**config.mk**
```make
export PLATFORM = ihp-sg13g2
export DESIGN_NAME = fetch_unit
export DESIGN_NICKNAME = d
export VERILOG_FILES = /design/src/rtl/fetch_unit.sv
export SDC_FILE = /design/constraint.sdc
export NUM_CORES = 1
export LEC_CHECK = 0
export BUFFER_PORTS_ARGS = -buffer_cell sg13g2_buf_1
export CAP_MARGIN = 0
export CORE_MARGIN = 20
export CORE_UTILIZATION = 45
export DETAILED_ROUTE_END_ITERATION = 16
export GPL_ROUTABILITY_DRIVEN = 1
export PLACE_DENSITY = 0.74
export SYNTH_ARGS = -nofsm -noshare
export SYNTH_HDL_FRONTEND = slang
export SYNTH_SLANG_ARGS = --single-unit
```
**constraint.sdc**
```tcl
create_clock -name i_clk -period 1.7 [get_ports i_clk]
set_clock_uncertainty 0.1 [all_clocks]
set_input_delay 0.17 -clock i_clk [delete_from_list [all_inputs] [get_ports i_clk]]
set_output_delay 0.17 -clock i_clk [all_outputs]
set_load 0.05 [all_outputs]
```
**src/rtl/fetch_unit.sv**
```systemverilog
// -----------------------------------------------------------------------------
// fetch_unit
//   RV32I instruction fetch stage. Holds the fetch PC, issues word requests to
//   instruction memory over req/gnt/rvalid, buffers returned words together with
//   their PC in a small FIFO and presents the head to decode with valid/ready.
//   A redirect (taken branch/jump) flushes the buffer, retargets the PC and
//   drains any wrong-path responses still in flight.
//
// Ports
//   i_clk, i_rst_n        clock (rising edge), async active-low reset
//   i_pc_sel, i_alu_data  redirect request and target address
//   o_imem_addr/o_imem_req, i_imem_gnt          request channel
//   i_imem_rvalid, i_imem_rdata                 in-order response channel
//   o_instruction, o_pc, o_insn_vld, i_dec_rdy  decode interface (FIFO head)
//   o_misalign            1-cycle pulse when a redirect target is not word aligned
//
// state | meaning
// ------+----------------------------------------------------------------------
// IDLE  | first cycle after reset release, no requests
// RUN   | fetching; requests issued while outstanding + buffered < FIFO_DEPTH
// DRAIN | after a redirect, discarding wrong-path responses until none remain
// -----------------------------------------------------------------------------
module fetch_unit #(
    parameter logic [31:0] RESET_PC   = 32'h0000_0000,
    parameter int          FIFO_DEPTH = 2
) (
    input  logic        i_clk,
    input  logic        i_rst_n,
    input  logic        i_pc_sel,
    input  logic [31:0] i_alu_data,
    output logic [31:0] o_imem_addr,
    output logic        o_imem_req,
    input  logic        i_imem_gnt,
    input  logic        i_imem_rvalid,
    input  logic [31:0] i_imem_rdata,
    output logic [31:0] o_instruction,
    output logic [31:0] o_pc,
    output logic        o_insn_vld,
    input  logic        i_dec_rdy,
    output logic        o_misalign
);

    localparam int          CW      = $clog2(FIFO_DEPTH + 1);
    localparam int          PW      = (FIFO_DEPTH > 1) ? $clog2(FIFO_DEPTH) : 1;
    localparam logic [31:0] NOP     = 32'h0000_0013;
    localparam logic [CW:0] DEPTH_C = (CW + 1)'(FIFO_DEPTH);
    localparam logic [PW-1:0] LAST_PTR = PW'(FIFO_DEPTH - 1);

    typedef enum logic [1:0] {
        S_IDLE,
        S_RUN,
        S_DRAIN
    } state_e;

    state_e         state_q, state_d;
    logic [31:0]    pc_req_q, pc_req_d;
    logic [CW-1:0]  outst_q, outst_d;
    logic [CW-1:0]  cnt_q, cnt_d;
    logic [PW-1:0]  rd_ptr_q, rd_ptr_d;
    logic [PW-1:0]  wr_ptr_q, wr_ptr_d;
    logic           mis_q, mis_d;

    logic [31:0]    fifo_insn_q [FIFO_DEPTH];
    logic [31:0]    fifo_pc_q   [FIFO_DEPTH];

    logic           redirect;
    logic           pop;
    logic           gnt_acc;
    logic           rsp;
    logic           push;
    logic [CW:0]    occupancy;
    logic [31:0]    pc_rsp;

    function automatic logic [PW-1:0] ptr_inc(input logic [PW-1:0] p);
        return (p == LAST_PTR) ? '0 : p + 1'b1;
    endfunction

    assign redirect = i_pc_sel && (state_q != S_IDLE);
    assign pop      = (cnt_q != '0) && i_dec_rdy;

    // A word leaving the buffer this cycle frees its slot for a new request,
    // which keeps a 2-deep buffer streaming one instruction per cycle. The
    // freed credit only moves into cnt_q at the edge, so a raised request
    // never loses eligibility before it is granted.
    assign occupancy  = {1'b0, outst_q} + {1'b0, cnt_q} - {{CW{1'b0}}, pop};
    assign o_imem_req = (state_q == S_RUN) && (occupancy < DEPTH_C);
    assign gnt_acc    = o_imem_req && i_imem_gnt;

    assign rsp  = i_imem_rvalid && (outst_q != '0) && (state_q != S_IDLE);
    assign push = rsp && (state_q == S_RUN) && !redirect;

    // In RUN the outstanding requests are always the contiguous words just
    // below pc_req_q; any redirect with traffic in flight goes through DRAIN.
    assign pc_rsp = pc_req_q - 32'({outst_q, 2'b00});

    always_comb begin
        state_d  = state_q;
        pc_req_d = pc_req_q;
        rd_ptr_d = rd_ptr_q;
        wr_ptr_d = wr_ptr_q;
        cnt_d    = cnt_q;
        outst_d  = outst_q + CW'(gnt_acc) - CW'(rsp);
        mis_d    = redirect && (i_alu_data[1:0] != 2'b00);

        if (redirect) begin
            pc_req_d = {i_alu_data[31:2], 2'b00};
        end else if (gnt_acc) begin
            pc_req_d = pc_req_q + 32'd4;
        end

        if (redirect) begin
            cnt_d    = '0;
            rd_ptr_d = '0;
            wr_ptr_d = '0;
        end else begin
            if (push) wr_ptr_d = ptr_inc(wr_ptr_q);
            if (pop)  rd_ptr_d = ptr_inc(rd_ptr_q);
            cnt_d = cnt_q + CW'(push) - CW'(pop);
        end

        case (state_q)
            S_IDLE:  state_d = S_RUN;
            S_RUN:   if (redirect && (outst_d != '0)) state_d = S_DRAIN;
            // Leave as soon as nothing is in flight, even on a repeated
            // redirect, so the unit cannot park in DRAIN with no traffic.
            S_DRAIN: if (outst_d == '0) state_d = S_RUN;
            default: state_d = S_IDLE;
        endcase
    end

    always_ff @(posedge i_clk or negedge i_rst_n) begin
        if (!i_rst_n) begin
            state_q  <= S_IDLE;
            pc_req_q <= RESET_PC;
            outst_q  <= '0;
            cnt_q    <= '0;
            rd_ptr_q <= '0;
            wr_ptr_q <= '0;
            mis_q    <= 1'b0;
        end else begin
            state_q  <= state_d;
            pc_req_q <= pc_req_d;
            outst_q  <= outst_d;
            cnt_q    <= cnt_d;
            rd_ptr_q <= rd_ptr_d;
            wr_ptr_q <= wr_ptr_d;
            mis_q    <= mis_d;
        end
    end

    // Buffer storage needs no reset: entries are only visible while cnt_q != 0.
    always_ff @(posedge i_clk) begin
        if (push) begin
            fifo_insn_q[wr_ptr_q] <= i_imem_rdata;
            fifo_pc_q[wr_ptr_q]   <= pc_rsp;
        end
    end

    assign o_imem_addr   = pc_req_q;
    assign o_insn_vld    = (cnt_q != '0);
    assign o_instruction = o_insn_vld ? fifo_insn_q[rd_ptr_q] : NOP;
    assign o_pc          = o_insn_vld ? fifo_pc_q[rd_ptr_q] : 32'h0;
    assign o_misalign    = mis_q;

    a_no_overflow : assert property (@(posedge i_clk) disable iff (!i_rst_n)
        !(push && (cnt_q == CW'(FIFO_DEPTH))));

endmodule
```
* Word level (Yosys, flattened, before mapping)
Memory sizes are Yosys's and may differ from the RTL's.
Index checks and enable logic that the tools add are counted.
** Operators by class
- Order comparisons :: 1
- Add/sub/neg operators :: 10
- Eq/ne operators :: 4
- Reduce and logical (&&, ||, !) cells :: 22
- Multiplexer cells :: 16
** Operator list (number)
- $mux 32 :: 4
- $add 32x3->32 const B :: 1
- $sub 32x4->32 :: 1
- $reduce_bool 2->1 :: 8
- $logic_and 1x1->1 :: 10
- $mux 1 :: 8
- $mux 2 :: 3
- $pmux 2 s3 :: 1
- $add 2x1->2 :: 2
- $logic_not 2->1 :: 2
- $sub 2x1->2 :: 2
- $add 2x2->3 :: 1
- $lt 3x2->1 const B :: 1
- $sub 3x1->3 :: 1
- $add 1x1->1 const B :: 2
- $eq 2x1->1 const B :: 1
- $eq 2x2->1 const B :: 1
- $ne 2x1->1 const B :: 1
- $ne 2x2->1 const B :: 1
- $reduce_and 2->1 :: 1
- $logic_not 1->1 :: 1
** Storage, ports and cells
- Memory bits (writable) :: 128
- Memories kept :: 2
- Output and inout bits :: 99
- Register bits after elaboration :: 41
** Memories
- fifo_insn_q :: words 2, width 32, read ports 1, clocked after Yosys merged registers in 0, wr ports 1, line 63 : logic [31:0] fifo_insn_q [FIFO_DEPTH];
- fifo_pc_q :: words 2, width 32, read ports 1, clocked after Yosys merged registers in 0, wr ports 1, line 64 : logic [31:0] fifo_pc_q [FIFO_DEPTH];

* Longest topological paths before layout
Gate-level depths: netlist (run 1).
- Depth after elaboration :: 12
- Mapped depth :: 9
- Mapped depth without buffers :: 6

* Worst setup path before layout (run 1)
Ideal clock, no wire load.
- Kind :: flip-flop to flip-flop
- Start :: register pc_req_q[8], in the netlist o_imem_addr[8]
- End :: memory fifo_pc_q[0][31]
- Data arrival time :: 1.320 ns
- Library setup time :: 0.125 ns
- Slack :: 0.155 ns
- Period minus slack after synthesis :: 1.545 ns
- Stages on the path, launching flop included :: 10
- Cell sequence :: dfrbpq_1 -> buf_16 -> nor4_2 -> nand4_1 -> or3_1 -> buf_8 -> buf_16 -> nor4_2 -> xnor2_1 -> a21oi_1
** Between the ends
- Cells in the longest elaborated chain, start to end :: 1
** RTL lines
- from (decl) :: line 56 : logic [31:0] pc_req_q, pc_req_d;
- from (signal assigned) :: line 142 : pc_req_q <= pc_req_d;
- $sub 32x4->32 :: line 94 : assign pc_rsp = pc_req_q - 32'({outst_q, 2'b00});
- to (decl) :: line 64
No other way between the ends.

* Final worst setup path (run 1)
- Start :: register rd_ptr_q
- End :: output port o_instruction[16]
** Between the ends
- Cells in the longest elaborated chain, start to end :: 2
** RTL lines
- from (decl) :: line 59 : logic [PW-1:0] rd_ptr_q, rd_ptr_d;
- from (signal assigned) :: line 145 : rd_ptr_q <= rd_ptr_d;
- $mem_v2 2x32
- $mux 32 :: line 161 : assign o_instruction = o_insn_vld ? fifo_insn_q[rd_ptr_q] : NOP;
- to (decl) :: line 36 : output logic [31:0] o_instruction,
No other way between the ends.

==> summary.txt, run 1 <==
Outcome
  – Status: complete, but fails checks
  – Failing checks: fanout limit

Die
  – I/O pins: 169
  – Die height: 228 um
  – Core area: 34000 sq um
  – Initial Util: 0.467
  – # rows: 48
  – Die Wd: 228 um
  – Well Taps: 0
  – Die area: 51800 sq um

CTS
  – Clock slew at reported path FFs: 0.02 ns
  – Clock sinks: 163
  – Worst-skew pair later-pin latency: 0.37 ns
  – Inserted Clock Buffers: 49
  – Root buffer selected by CTS: buf_8
  – Bufs on Longest Clock Path: 3
  – TritonCTS clock tree: done
  – CTS H-tree depth: 5

Pwr
  – Power Density: 819 nW/um^2
  – Total power: 0.0169 W
  – Pleak: 984 nW
  – Peak VDD IR: 11.2 mV

Worst setup path
  – Data arrival time of the worst path: 1.35 ns
  – CP bufs+invs: 4
  – CP max-delay cell: dfrbpq_1
  – Crit path cell chain: buf_8 > buf_1 > buf_1 > nand2_1 > a21oi_1 > buf_2
  – Largest stage delay, worst path: 0.21 ns
  – Delay-heaviest family, CP: buffers and inverters
  – Critical path capture point type: output pin
  – Worst setup SP type: flop
  – Crit Path Class: flop to output pin
  – CP max FO: 8
  – CP most frequent cell: buf_1
  – WP data required: 1.43 ns

Timing
  – Max-fanout violation count: 1
  – Fin crit period: 1.62 ns
  – Slew HR: 0.895
  – Final setup fails: 0
  – Final Hold Fails: 0
  – Worst-Margin Slew: 0.263 ns
  – Final period util: 0.955
  – F_max: 616 MHz
  – Pins over their slew limit: 0

Detailed routing
  – WL/cell: 24.1 um
  – Vias per cell: 5.30
  – Vias: 7134
  – DRT antenna net count: 0
  – Drt first pass iters: 4
  – Total Wirelength: 32500 um
  – DR DRC count: 0
  – Initial DRC Count: 332

Placed design
  – IO Port Bufs: 164
  – Dpl cells: 1227
  – Gpl congestion: 0.560
  – Hpwl dp: 24400 um

Synth
  – Synthesized area: 15900 sq um
  – Avg Synthesized Cell Area: 17.4 sq um
  – Sequential-to-total area share from yosys stat: 0.504
  – Flops & latches, synth: 163
  – Post-synthesis instance total: 913
  – Synth area leaders: dfrbpq_1 (50%), mux2_1 (7.4%), a21oi_1 (7.2%), nand2_1 (5.1%), xnor2_1 (4.9%)
  – Ys flop type: dfrbpq_1
  – Synth top area share: 0.504
  – Cell taking the most area after synthesis: dfrbpq_1
  – Ys Warns: 1
  – Synth cell types: 34

GRT
  – Number of global-route vias before repair: 7539
  – Largest net degree at the start of global routing: 17
  – Initial antenna violation count: 0
  – Total track usage: 0.0829
  – Gr ovfl total: 0
  – First-pass GRT wire length: 50000 um

Layout
  – Post-Layout Cell Count: 1346
  – Share of cells above drive strength 1: 0.106
  – Commonest non-fill, non-tap cell in the layout: buf_1
  – Final #Nets: 1415
  – Filler cells: 1751
  – Area Growth Syn to Fin: 29.9%
  – Most frequent cells in the layout: buf_1 (214), dfrbpq_1 (163), a21oi_1 (126)
  – Diodes inserted: 0

Flow run
  – Max Cap Viol: 0

Min path
  – Hold Crit Class: input pin to async pin
==> report_power, final <==
part	total, W	internal [W]	switching, W
sequential	0.00823	0.00745	0.000781
clock	0.00406	0.00279	0.00127
combinational	0.00457	0.00178	0.00278
total	0.0169	0.0120	0.00483
==> final timing paths <==
| kind | start | to | slack (ns) | cells after the start |
|---|---|---|---|---|
| max | rd_ptr_q | o_instruction[16] | 0.08 | 6 |
| min | i_rst_n | o_imem_addr[10] | 0.05 | 1 |
| max reg2reg | state_q[0] | fifo_pc_q[0][29] | 0.10 | 8 |
| min reg2reg | fifo_pc_q[1][30] | fifo_pc_q[1][30] | 0.18 | 2 |
| max in group asynchronous | i_rst_n | o_imem_addr[7] | 1.13 | 3 |
| min in group i_clk | i_imem_rvalid | outst_q[1] | 0.08 | 4 |
==> flip-flops by register name, summed over array words and instances (netlist names), 2 cells and up <==
register     cells
cnt_q            2
fifo_insn_q     64
fifo_pc_q       60
o_imem_addr     30
outst_q          2
state_q          2
==> Yosys cell counts (all sizes together) (3+ instances only) <==
master	instances
nand2	113
nand4	8
xor2	8
a21oi	126
o21ai	40
nand2b	67
nor3	28
or2	5
mux2	65
and4	3
buf	89
and2	3
xnor2	53
inv	18
dfrbpq	163
nand3	17
nor4	11
nor2b	10
nor2	78
==> area by class of cell <==
cell class | count | area [sq um] | share of cell area
Clock buffer | 49 | 1500 | 0.0731
Clock inverter | 3 | 16.3 | 0.000793
Inverter | 18 | 98.0 | 0.00476
Multi-Input combinational cell | 641 | 6680 | 0.325
Sequential cell | 163 | 7990 | 0.388
Tie cell | 128 | 929 | 0.0451
Timing Repair Buffer | 344 | 3370 | 0.164
==> metal layers <==
| metal | global-route usage | up-vias | wire length (um) |
|---|---|---|---|
| Metal2 | 0.201 | 3173 | 17100 |
| Metal5 | 0 | - | 0 |
| Metal3 | 0.137 | 67 | 15100 |
| Metal1 | - | 3894 | - |
| Metal4 | 0 | 0 | 306 |
==> stage by stage <==
step	instance area (sq um)	TNS, ns	hold WS (ns)	util	worst slack [ns]
final	20600	0	0.0503	0.606	0.0768
after global routing	20600	-0.0266	0.0282	0.606	-0.0266
after CTS	20500	0	0.0234	0.604	0.00394
after detailed placement	17900	0	0.177	0.527	0.107
after global placement	17900	0	0.172	0.527	0.142
after floorplan	16800	0	0.163	-	0.155
==> logic make-up (layout without fill, tap and decap cells) <==
kind of cell | Yosys count | count (layout) | synth area share
AOI/OAI and AO/OA | 167 | 167 | 0.0957
xor gates and xnor gates | 61 | 61 | 0.0559
buffers and inverters | 107 | 414 | 0.0747
DFF | 163 | 163 | 0.504
muxes | 65 | 65 | 0.0744
other | 2 | 128 | 0.000916
and+or+nand+nor | 348 | 348 | 0.195
==> timing repair <==
action	CTS	global route
resized for setup	17	27
pin swaps	1	1
setup buffers	1	0
endpoints found under the hold margin	98	0
hold buffers	66	0
endpoints found under the setup margin	21	44
(Power assumes the default switching activity.)
==> inputs of run 2 (changes only) <==
- HOLD_SLACK_MARGIN: not set -> 0.12
- SLEW_MARGIN: not set -> 25
==> summary.txt, run 2 (same netlist as run 1, synthesis figures left out) <==
Outcome
  – Status: complete, but fails checks
  – Failing checks: fanout limit

Detailed routing
  – WL/cell: 24.1 um (about the same)
  – Initial DRC Count: 320 (-3.6%)
  – DR DRC count: 0 (unchanged)
  – DRT antenna net count: 0 (unchanged)
  – Vias: 7154 (+0.28%)
  – Vias per cell: 5.31 (+0.13%)
  – Drt first pass iters: 4 (unchanged)
  – Total Wirelength: 32500 um (+0.24%)

Layout
  – Most frequent cells in the layout: buf_1 (214), dfrbpq_1 (163), a21oi_1 (126)
  – Final #Nets: 1417 (+0.14%)
  – Post-Layout Cell Count: 1348 (+0.15%)
  – Diodes inserted: 0 (unchanged)
  – Max FFs per register: 64 (unchanged)
  – Filler cells: 1745 (-0.34%)
  – Commonest non-fill, non-tap cell in the layout: buf_1
  – Post-layout util: 0.607 (+0.000962)
  – Most flop-heavy register: fifo_insn_q
  – Share of cells above drive strength 1: 0.106 (-0.000158)
  – Area Growth Syn to Fin: 30.1%

Pwr
  – Total power: 0.0169 W (about the same)
  – Clk pwr share: 0.241 (about the same)
  – Int Power: 0.0120 W (about the same)
  – Switching share of total power: 0.287 (about the same)
  – Peak VDD IR: 11.0 mV (-2.0%)
  – Sequential fraction of design power: 0.488 (about the same)
  – Comb pwr share: 0.271 (about the same)
  – Power Density: 818 nW/um^2 (-0.15%)
  – Sw power: 0.00483 W (about the same)
  – Pleak: 983 nW (about the same)

Worst setup path
  – Critical Path Source: rd_ptr_q
  – WP data required: 1.43 ns (about the same)
  – Critical path capture point type: output pin
  – R2R Setup Slk: 0.10 ns (about the same)
  – Crit Path Class: flop to output pin
  – Data arrival time of the worst path: 1.35 ns (about the same)
  – Critical path destination: o_instruction[16]
  – Worst setup SP type: flop
  – R2R depth: 8 (unchanged)
  – CP max FO: 8 (unchanged)
  – Crit Reg-Reg Startpoint: state_q[0]
  – Worst reg2reg path endpoint: fifo_pc_q[0][29]

CTS
  – Clock slew at reported path FFs: 0.03 ns (about the same)
  – Clock sinks: 163 (unchanged)
  – Root buffer selected by CTS: buf_8
  – Worst-skew pair later-pin latency: 0.37 ns (about the same)
  – TritonCTS clock tree: done
  – CTS H-tree depth: 5 (unchanged)
  – Bufs on Longest Clock Path: 3 (unchanged)
  – Inserted Clock Buffers: 49 (unchanged)

GRT
  – First-pass GRT wire length: 50200 um (+0.32%)
  – Gr ovfl total: 0 (unchanged)
  – Number of global-route vias before repair: 7542 (+0.040%)
  – Largest net degree at the start of global routing: 17 (unchanged)
  – Total track usage: 0.0831 (+0.000243)
  – Initial antenna violation count: 0 (unchanged)

Placed design
  – IO Port Bufs: 164 (unchanged)
  – Gpl congestion: 0.560 (unchanged)
  – Hpwl dp: 24400 um (unchanged)
  – Dpl cells: 1227 (unchanged)

Timing
  – Final setup TNS: 0 ns (unchanged)
  – Fin crit period: 1.62 ns (-0.0000888 ns)
  – Final period util: 0.955 (about the same)
  – Worst-Margin Slew: 0.257 ns (-0.00609 ns)
  – Final setup fails: 0 (unchanged)
  – Pins over their slew limit: 0 (unchanged)
  – Max-fanout violation count: 1 (unchanged)
  – Slew HR: 0.897 (+0.00243)
  – Final Hold Fails: 0 (unchanged)
  – F_max: 616 MHz (about the same)

Die
  – Initial Util: 0.467 (unchanged)
  – # rows: 48 (unchanged)
  – Well Taps: 0 (unchanged)
  – I/O pins: 169 (unchanged)
  – Die height: 228 um (unchanged)
  – Die Wd: 228 um (unchanged)
  – Core area: 34000 sq um (unchanged)
  – Die area: 51800 sq um (unchanged)

Flow run
  – Max Cap Viol: 0 (unchanged)

Min path
  – Hold Crit Class: flop to flop
[run 2: timing repair]
item / 4_1_cts / 5_1_grt
resized for setup: 17 / 27
endpoints found under the hold margin: 107 / 0
setup buffers: 1 / 0
hold buffers: 68 / 0
pin swaps: 1 / 1
setup endpoints to repair: 21 / 44
[run 2: cell type report]
type	count	area, sq um	share of cell area
clock inverters	3	16.3	0.000792
flip-flops and latches	163	7990	0.387
multi-input cells	641	6680	0.324
inverters	18	98.0	0.00475
tie cells	128	929	0.0451
clock buffers	49	1500	0.0729
repair buffers	346	3410	0.165
[run 2: worst max-delay path: stages, from the launching register on]
cell and delay (ns):
dfrbpq_1 0.21, buf_8 0.10, buf_1 0.14, buf_1 0.19
nand2_1 0.08, a21oi_1 0.10, buf_2 0.17
[run 2: worst min-delay path by stage]
stage                      from               end  slack (ns)  cells after the start
2_1_floorplan  fifo_pc_q[1][30]  fifo_pc_q[1][30]        0.16                      2
3_3_place_gp   fifo_pc_q[1][17]  fifo_pc_q[1][17]        0.17                      2
4_1_cts        fifo_pc_q[1][27]  fifo_pc_q[1][27]        0.18                      2
3_5_place_dp   fifo_pc_q[1][27]  fifo_pc_q[1][27]        0.18                      2
6_report       fifo_pc_q[1][30]  fifo_pc_q[1][30]        0.18                      2
5_1_grt              i_imem_gnt        outst_q[0]        0.19                      4
[run 2: stage by stage]
step,instance area (sq um),setup slack (ns),hold slack (ns)
2_1_floorplan,16800,0.155,0.163
3_3_place_gp,17900,0.142,0.172
3_5_place_dp,17900,0.107,0.177
4_1_cts,20600,0.00394,0.185
5_1_grt,20600,-0.0266,0.191
6_report,20600,0.0769,0.180
[run 2: layer usage]
metal	vias to the layer above	track usage	part of all wire	wire length, um
Metal1	3900	-	-	-
Metal4	2	0	0.013	419
Metal3	79	0.137	0.46	15000
Metal2	3173	0.203	0.52	17100
Metal5	-	0	0.00037	12
[run 2: power by group through the flow]
stage	Combinational [W]	Sequential, W	Clock, W
2_1_floorplan	0.00322	0.00846	0
3_3_place_gp	0.00431	0.00822	0
3_5_place_dp	0.00441	0.00828	0
4_1_cts	0.00456	0.00823	0.00412
5_1_grt	0.00504	0.00837	0.00428
6_report	0.00457	0.00823	0.00406
==> inputs of run 3 (changes only) <==
- CELL_PAD_IN_SITES_DETAIL_PLACEMENT: not set -> 1
- CELL_PAD_IN_SITES_GLOBAL_PLACEMENT: not set -> 1
- PLACE_DENSITY: 0.74 -> 0.89
==> summary.txt, run 3 (same netlist as run 1, synthesis figures left out) <==
Worst setup path
  – Critical path capture point type: output pin
  – Critical Path Source: cnt_q[0]
  – Critical path destination: o_instruction[15]
  – Worst setup SP type: flop
  – Crit Reg-Reg Startpoint: state_q[0]
  – WP data required: 1.43 ns (about the same)
  – Data arrival time of the worst path: 1.35 ns (about the same)
  – R2R depth: 7 (-1)
  – Crit Path Class: flop to output pin
  – R2R Setup Slk: 0.09 ns (about the same)
  – Worst reg2reg path endpoint: o_imem_addr[27]
  – CP max FO: 8 (unchanged)

Detailed routing
  – Initial DRC Count: 369 (+15%)
  – Drt first pass iters: 4 (unchanged)
  – Total Wirelength: 40000 um (+23%)
  – DRT antenna net count: 0 (unchanged)
  – DR DRC count: 0 (unchanged)
  – WL/cell: 29.6 um (+23%)
  – Vias: 7715 (+7.8%)
  – Vias per cell: 5.71 (+7.6%)

Pwr
  – Sw power: 0.00515 W (+6.7%)
  – Power Density: 825 nW/um^2 (+0.96%)
  – Comb pwr share: 0.281 (+0.010)
  – Pleak: 834 nW (-15%)
  – Switching share of total power: 0.298 (+0.0114)
  – Clk pwr share: 0.237 (-0.004)
  – Int Power: 0.0121 W (+0.94%)
  – Sequential fraction of design power: 0.483 (-0.005)
  – Peak VDD IR: 7.42 mV (-33%)

GRT
  – Gr ovfl total: 0 (unchanged)
  – First-pass GRT wire length: 59800 um (+19%)
  – Number of global-route vias before repair: 8047 (+6.7%)
  – Largest net degree at the start of global routing: 17 (unchanged)
  – Total track usage: 0.101 (+0.0179)
  – Initial antenna violation count: 0 (unchanged)

Timing
  – Fin crit period: 1.62 ns (-0.000808 ns)
  – Slew HR: 0.884 (-0.0134)
  – RSZ-0062 raised after global routing: true
  – Pins over their slew limit: 0 (unchanged)
  – Final setup fails: 0 (unchanged)
  – F_max: 616 MHz (about the same)
  – Final Hold Fails: 0 (unchanged)
  – Final period util: 0.954 (about the same)
  – Max-fanout violation count: 1 (unchanged)
  – Final setup TNS: 0 ns (unchanged)
  – Worst-Margin Slew: 0.291 ns (+0.0336 ns)

Layout
  – Multi-input logic area: 6690 sq um (about the same)
  – Post-Layout Cell Count: 1351 (+0.22%)
  – Sequential cell area: 8000 sq um (+0.14%)
  – Filler cells: 2151 (+23%)
  – Most flop-heavy register: fifo_insn_q
  – Share of cells above drive strength 1: 0.130 (+0.0242)
  – Most frequent cells in the layout: buf_1 (187), dfrbpq_1 (157), a21oi_1 (125)
  – Commonest non-fill, non-tap cell in the layout: buf_1
  – Area Growth Syn to Fin: 32.2%
  – Max FFs per register: 64 (unchanged)
  – Diodes inserted: 0 (unchanged)
  – Final #Nets: 1420 (+0.21%)

CTS
  – Worst-skew pair later-pin latency: 0.38 ns (about the same)
  – Clock sinks: 163 (unchanged)
  – Root buffer selected by CTS: buf_8
  – Inserted Clock Buffers: 49 (unchanged)
  – CTS H-tree depth: 5 (unchanged)
  – Bufs on Longest Clock Path: 3 (unchanged)
  – Clock slew at reported path FFs: 0.03 ns (about the same)
  – TritonCTS clock tree: done

Placed design
  – Hpwl dp: 27200 um (+12%)
  – IO Port Bufs: 164 (unchanged)
  – Dpl cells: 1223 (-0.33%)
  – Gpl congestion: 0.562 (+0.46%)

Die
  – Well Taps: 0 (unchanged)
  – Die height: 228 um (unchanged)
  – # rows: 48 (unchanged)
  – Die area: 51800 sq um (unchanged)
  – Core area: 34000 sq um (unchanged)
  – Die Wd: 228 um (unchanged)
  – I/O pins: 169 (unchanged)
  – Initial Util: 0.467 (unchanged)

Min path
  – Hold Crit Class: flop to flop

Outcome
  – Failing checks: fanout limit
  – Status: complete, but fails checks

Flow run
  – Max Cap Viol: 0 (unchanged)
## run 3: stage by stage
| step | setup slack (ns) | cell area (sq um) | utilization | hold WS [ns] | total power [W] |
|---|---|---|---|---|---|
| 2_1_floorplan | 0.155 | 16800 | - | 0.163 | 0.0117 |
| 3_3_place_gp | 0.202 | 18000 | 0.531 | 0.172 | 0.0126 |
| 3_5_place_dp | 0.129 | 18000 | 0.531 | 0.178 | 0.0128 |
| 4_1_cts | 0.00174 | 20800 | 0.612 | 0.150 | 0.0172 |
| 5_1_grt | -0.0174 | 20900 | 0.617 | 0.170 | 0.0181 |
| 6_report | 0.0777 | 20900 | 0.617 | 0.181 | 0.0173 |
## run 3: how the worst min path moves through the flow
stage | depth (start not counted) | start | to | slack, ns
3_5_place_dp | 2 | fifo_pc_q[1][15] | fifo_pc_q[1][15] | 0.18
5_1_grt | 4 | i_imem_gnt | outst_q[0] | 0.17
6_report | 2 | fifo_pc_q[1][16] | fifo_pc_q[1][16] | 0.18
4_1_cts | 5 | i_dec_rdy | cnt_q[0] | 0.15
3_3_place_gp | 2 | fifo_pc_q[1][17] | fifo_pc_q[1][17] | 0.17
2_1_floorplan | 2 | fifo_pc_q[1][30] | fifo_pc_q[1][30] | 0.16
## run 3: area by class of cell
class                           instances  area share
Clock buffer                           49      0.0718
Clock inverter                          3    0.000779
Inverter                               18     0.00468
Multi-Input combinational cell        641       0.319
Sequential cell                       163       0.382
Tie cell                              128      0.0443
Timing Repair Buffer                  349       0.178
## run 3: critical path: stages (launching register included)
cell and delay, ns:
dfrbpq_1 0.21, nor2_1 0.14, buf_8 0.12, buf_2 0.14
buf_4 0.15, a21oi_1 0.06, buf_2 0.16
## run 3: routing by layer
layer / routed length, um / vias to the layer above / GRT usage
Metal5: 0 / - / 0
Metal4: 998 / 0 / 0.00102
Metal3: 16200 / 173 / 0.145
Metal2: 22800 / 3634 / 0.272
Metal1: - / 3908 / -
## run 3: power by group through the flow
stage	sequential, W	combinational, W	clock [W]
6_report	0.00835	0.00485	0.00409
5_1_grt	0.00848	0.00529	0.00430
3_5_place_dp	0.00832	0.00453	0
2_1_floorplan	0.00846	0.00322	0
4_1_cts	0.00831	0.00475	0.00412
3_3_place_gp	0.00823	0.00438	0
## run 3: repair_timing
| action | 4_1_cts | 5_1_grt |
|---|---|---|
| setup buffers | 0 | 5 |
| hold buffers | 71 | 0 |
| pin swaps | 0 | 11 |
| gates cloned | 0 | 0 |
| gates resized for setup | 28 | 41 |
| endpoints found under the hold margin | 110 | 0 |
| setup endpoints to repair | 36 | 55 |
